## src/rtl/mux4_rr_arbiter.sv

```systemverilog
// Round-robin arbiter that owns the select lines of a shared 4:1 mux.
// Grants are held until the owner drops its request or its burst limit expires.
module mux4_rr_arbiter #(
  parameter int unsigned MAX_HOLD = 8,
  parameter int unsigned CNT_W    = 8
) (
  input  logic             clk,
  input  logic             rst_n,
  input  logic [3:0]       REQ,
  output logic [3:0]       GNT,
  output logic [1:0]       SEL,
  output logic             VALID,
  output logic [CNT_W-1:0] HOLD_CNT
);

  typedef enum logic [0:0] {
    ST_IDLE = 1'b0,
    ST_BUSY = 1'b1
  } state_t;

  localparam logic [CNT_W-1:0] CNT_ONE  = {{(CNT_W-1){1'b0}}, 1'b1};
  localparam logic [CNT_W-1:0] CNT_MAX  = {CNT_W{1'b1}};
  localparam logic [CNT_W-1:0] HOLD_LIM = CNT_W'(MAX_HOLD);
  localparam bit               NO_LIMIT = (MAX_HOLD == 32'd0);

  state_t           state_r, state_s;
  logic [1:0]       ptr_r, ptr_s;
  logic [3:0]       gnt_r, gnt_s;
  logic [1:0]       sel_r, sel_s;
  logic             valid_r, valid_s;
  logic [CNT_W-1:0] hold_r, hold_s;
  logic             keep_s;
  logic [1:0]       rel_ptr_s;
  logic [1:0]       pick_s;

  // Circular search from ptr upward; lowest offset with a request wins.
  function automatic logic [1:0] pick_idx(input logic [3:0] req, input logic [1:0] ptr);
    logic [1:0] idx_v;
    logic [1:0] cand_v;
    idx_v = ptr;
    for (int k = 3; k >= 0; k--) begin
      cand_v = ptr + 2'(k);
      if (req[cand_v]) begin
        idx_v = cand_v;
      end else begin
        idx_v = idx_v;
      end
    end
    return idx_v;
  endfunction

  function automatic logic [3:0] onehot4(input logic [1:0] idx);
    return 4'b0001 << idx;
  endfunction

  // Next-state and next-output decision for both arbitration states.
  always_comb begin
    state_s   = state_r;
    ptr_s     = ptr_r;
    gnt_s     = gnt_r;
    sel_s     = sel_r;
    valid_s   = valid_r;
    hold_s    = hold_r;
    keep_s    = REQ[sel_r] && (NO_LIMIT || (hold_r < HOLD_LIM));
    rel_ptr_s = sel_r + 2'd1;
    pick_s    = 2'd0;
    case (state_r)
      ST_IDLE: begin
        pick_s = pick_idx(REQ, ptr_r);
        if (REQ != 4'b0000) begin
          state_s = ST_BUSY;
          gnt_s   = onehot4(pick_s);
          sel_s   = pick_s;
          valid_s = 1'b1;
          hold_s  = CNT_ONE;
        end else begin
          state_s = ST_IDLE;
        end
      end
      ST_BUSY: begin
        if (keep_s) begin
          hold_s = (hold_r == CNT_MAX) ? CNT_MAX : hold_r + CNT_ONE;
        end else begin
          // The owner sits last in the search from o+1, so a lone owner is regranted.
          ptr_s  = rel_ptr_s;
          pick_s = pick_idx(REQ, rel_ptr_s);
          if (REQ != 4'b0000) begin
            gnt_s   = onehot4(pick_s);
            sel_s   = pick_s;
            valid_s = 1'b1;
            hold_s  = CNT_ONE;
          end else begin
            state_s = ST_IDLE;
            gnt_s   = 4'b0000;
            valid_s = 1'b0;
            hold_s  = {CNT_W{1'b0}};
          end
        end
      end
      default: begin
        state_s = ST_IDLE;
        gnt_s   = 4'b0000;
        valid_s = 1'b0;
        hold_s  = {CNT_W{1'b0}};
      end
    endcase
  end

  // State, pointer and registered outputs.
  always_ff @(posedge clk or negedge rst_n) begin
    if (!rst_n) begin
      state_r <= ST_IDLE;
      ptr_r   <= 2'd0;
      gnt_r   <= 4'b0000;
      sel_r   <= 2'd0;
      valid_r <= 1'b0;
      hold_r  <= {CNT_W{1'b0}};
    end else begin
      state_r <= state_s;
      ptr_r   <= ptr_s;
      gnt_r   <= gnt_s;
      sel_r   <= sel_s;
      valid_r <= valid_s;
      hold_r  <= hold_s;
    end
  end

  assign GNT      = gnt_r;
  assign SEL      = sel_r;
  assign VALID    = valid_r;
  assign HOLD_CNT = hold_r;

endmodule

```

## config.mk

```make
export PLATFORM = ihp-sg13g2
export DESIGN_NAME = mux4_rr_arbiter
export DESIGN_NICKNAME = d
export VERILOG_FILES = /design/src/rtl/mux4_rr_arbiter.sv
export SDC_FILE = /design/constraint.sdc
export NUM_CORES = 1
export LEC_CHECK = 0
export BUFFER_PORTS_ARGS = -buffer_cell sg13g2_buf_4
export CELL_PAD_IN_SITES_DETAIL_PLACEMENT = 1
export CELL_PAD_IN_SITES_GLOBAL_PLACEMENT = 1
export CORE_AREA = 18 18 81 84
export DETAILED_ROUTE_END_ITERATION = 12
export DIE_AREA = 0 0 99 102
export GPL_ROUTABILITY_DRIVEN = 0
export PLACE_DENSITY_LB_ADDON = 0.2
export REMOVE_ABC_BUFFERS = 1
export SLEW_MARGIN = 20
export SYNTH_ARGS = -nofsm -noshare
export SYNTH_HDL_FRONTEND = slang
export SYNTH_SLANG_ARGS = --single-unit
```

## constraint.sdc

```tcl
create_clock -name clk -period 1.62 [get_ports clk]
set_input_delay 0.162 -clock clk [delete_from_list [all_inputs] [get_ports clk]]
set_output_delay 0.162 -clock clk [all_outputs]
set_load 0.02 [all_outputs]
```

==> key figures <==
Power and ir drop
  • Maximum vdd drop: around 0.0073 V
  • Flop pwr share: between 40% and 50%
  • P_int: ~980 µW
  • Comb pwr share: between 40% and 50%
  • Switching share of power: 33.1%
  • Leakage: around 130 nW
  • Pwr Density: around 760 nW/µm²
  • Net Sw Power: around 480 µW
  • Pwr Total: 1.46 mW
  • Clk network pwr share: under 10%

Clock tree
  • Num CTS Buffers: 3
  • Post-CTS Hold Fix Bufs: 0
  • Post-CTS Setup Bufs: 0
  • H-tree levels: 1
  • Clk slew on worst S/H paths: 0.08 ns
  • Clock Tree Buf Depth: 2
  • Root buf cell: buf_2
  • CTS tree: done
  • Resized Gates After CTS: 0
  • Clock Latency Late Sink: ~0.17 ns
  • CTS sink cnt: 14

Drt
  • DR WL Metal3: 1470 µm
  • Via Count: between 800 and 900
  • Routed Antenna Nets: 0
  • WL final: between 3000 and 4000 µm
  • Metal2 wire length: ~1800 µm
  • WL Metal4: 33 µm
  • First-pass DRT Iterations: 4
  • DR iter-0 viols: 84
  • Via density: 6.16
  • DRC: 0
  • WL/cell: 24.8 µm

Job
  • MaxCap Viol Count: 0

Floorplanning
  • Die outline width: approximately 99 µm
  • Starting Density: between 40% and 50%
  • Die area: around 10,000 µm²
  • IO Count: 21
  • Well tap count: 0
  • Row cnt: 17
  • Die Y: between 100 and 150 µm
  • Placeable Area: ~4000 µm²

Logic synthesis
  • Most used DFF post-synth: dfrbpq_1
  • Yosys reg bits: 14
  • Synth Instances: ~120
  • Synth area leader: dfrbpq_1
  • Top post-synthesis cells by count: o21ai_1, dfrbpq_1, nand2_1
  • Synth unique cells: 29
  • Sequential-to-total area share from yosys stat: roughly 40%
  • Most frequent cell after synthesis: o21ai_1
  • Share of the synthesized area in the top cell type: 40.0%
  • Syn Area/Cell: around 15 µm²
  • Synth Warn #: 1
  • Cell area after synthesis: roughly 1700 µm²
  • Top cells by area, synth: dfrbpq_1, o21ai_1, nand2_1, a22oi_1, a21oi_1

Layout
  • Share of layout cells above drive strength 1: approximately a fifth
  • Ant diodes: 0
  • Post-Route Utilization: 47.8%
  • Post-route insts no fill: ~140
  • Reg area: between 600 and 700 µm²
  • Area growth from synthesis to layout: 12.0%
  • Footprint of the multi-input gates: about 850 µm²
  • Number of fill cells: approximately 290
  • Nets: ~140
  • Post-layout instance area: ~1900 µm²

Status
  • Outcome: complete, no violations

STA
  • RSZ-0062 raised after global routing: no
  • Worst setup margin: between 0.3 and 0.4 ns
  • Peak Freq: 783 MHz
  • Setup violations, final: 0
  • Final Hold Viols: 0
  • Final TNS setup: 0 ns
  • Tightest Pin Transition: between 0.3 and 0.4 ns
  • Hold Slack: about 0.18 ns
  • Tcrit/Tclk final: 78.8%
  • Max_slew headroom: roughly 90%
  • Pins over their fanout limit: 0
  • Final period demand of the worst path: ~1.3 ns
  • Clock Skew: 0.00249 ns
  • Max-slew violation count: 0

GRT
  • GR Overflow Total: 0
  • GRT Total Usage: approximately 5%
  • First-pass GRT wire length: 5480 µm
  • Vias in the first global route: 870
  • Initial antenna violation count: 0
  • Pin count of the biggest net entering global routing: 9

Worst hold path
  • Worst min path class: in -> async

Setup path
  • Crit-path max FO: 8
  • Worst EP arrival: 1.33 ns
  • CP Class: reg -> reg
  • Worst setup EP type: register
  • Worst Path Required: 1.67 ns
  • Worst setup SP type: register

Placement
  • Post-DP Area: 1890 µm²
  • Inst Count DP: between 100 and 150
  • Setup WS pre-CTS: ~0.32 ns
  • HPWL after DPL: approximately 2700 µm
  • PortBufs: 16
==> routing by layer <==
layer   vias up  global-route usage [%]  share of wire, %
Metal1      440                       -                 -
Metal2      383                    12.6                55
Metal3        9                    7.40                44
Metal4        0                       0              0.99
Metal5        -                       0                 0
==> layout by cell type, fill, tap and decap left out, types with 3 or more instances in the layout <==
cell and n:
and2_1 5, a22oi_1 7, dfrbpq_1 14, nand2_1 11
buf_1 6, o21ai_1 15, a21oi_1 8, nand2b_1 7
buf_4 16, nand4_1 3, buf_2 3, tielo 4
nand2_2 5, nor2_1 4, inv_1 7
==> power groups by stage <==
stage / logic [mW] / registers [mW] / clock network [mW]
finish: 0.628 / 0.728 / 0.108
CTS: 0.635 / 0.729 / 0.111
global placement: 0.626 / 0.731 / 0
global route: 0.692 / 0.745 / 0.125
floorplan: 0.361 / 0.772 / 0
detailed placement: 0.630 / 0.742 / 0
==> area by class of cell <==
class	instances	area share, %
Multi-Input combinational cell	84	44.4
Sequential cell	14	35.8
Timing Repair Buffer	22	14.4
Inverter	8	2.55
Tie cell	4	1.51
Clock buffer	3	1.42
==> worst max-delay path, cell delays in order, from the launching register on <==
cell      delay (ns)
dfrbpq_1        0.26
mux4_1          0.25
nor2b_2         0.18
nand2_2         0.08
o21ai_1         0.05
buf_1           0.21
nand2_2         0.09
o21ai_1         0.04
==> flip-flops by register name, summed over array words and instances (netlist names) <==
| name | count |
|---|---|
| VALID | 1 |
| HOLD_CNT | 4 |
| ptr_r | 2 |
| SEL | 2 |
| state_r | 1 |
| GNT | 4 |
==> final timing paths <==
check	startpoint	to	slack, ns	cells past startpoint
worst max register to register	SEL[0]	GNT[1]	0.34	7
min in group clk	REQ[3]	state_r	0.26	3
worst min register to register	GNT[3]	GNT[3]	0.30	2
worst max-delay path	SEL[0]	GNT[1]	0.34	7
max in group asynchronous	rst_n	state_r	1.03	3
worst min-delay path	rst_n	GNT[0]	0.18	1
==> logic make-up after synthesis <==
| kind of cell | share of synthesized area, % |
|---|---|
| muxes | 4.34 |
| DFF | 40.0 |
| buffers and inverters | 9.85 |
| AOI/OAI and AO/OA | 18.1 |
| and+or+nand+nor | 24.7 |
| xor gates and xnor gates | 2.54 |
| other | 0.424 |
Note: power is estimated with default switching activity, not from simulation.
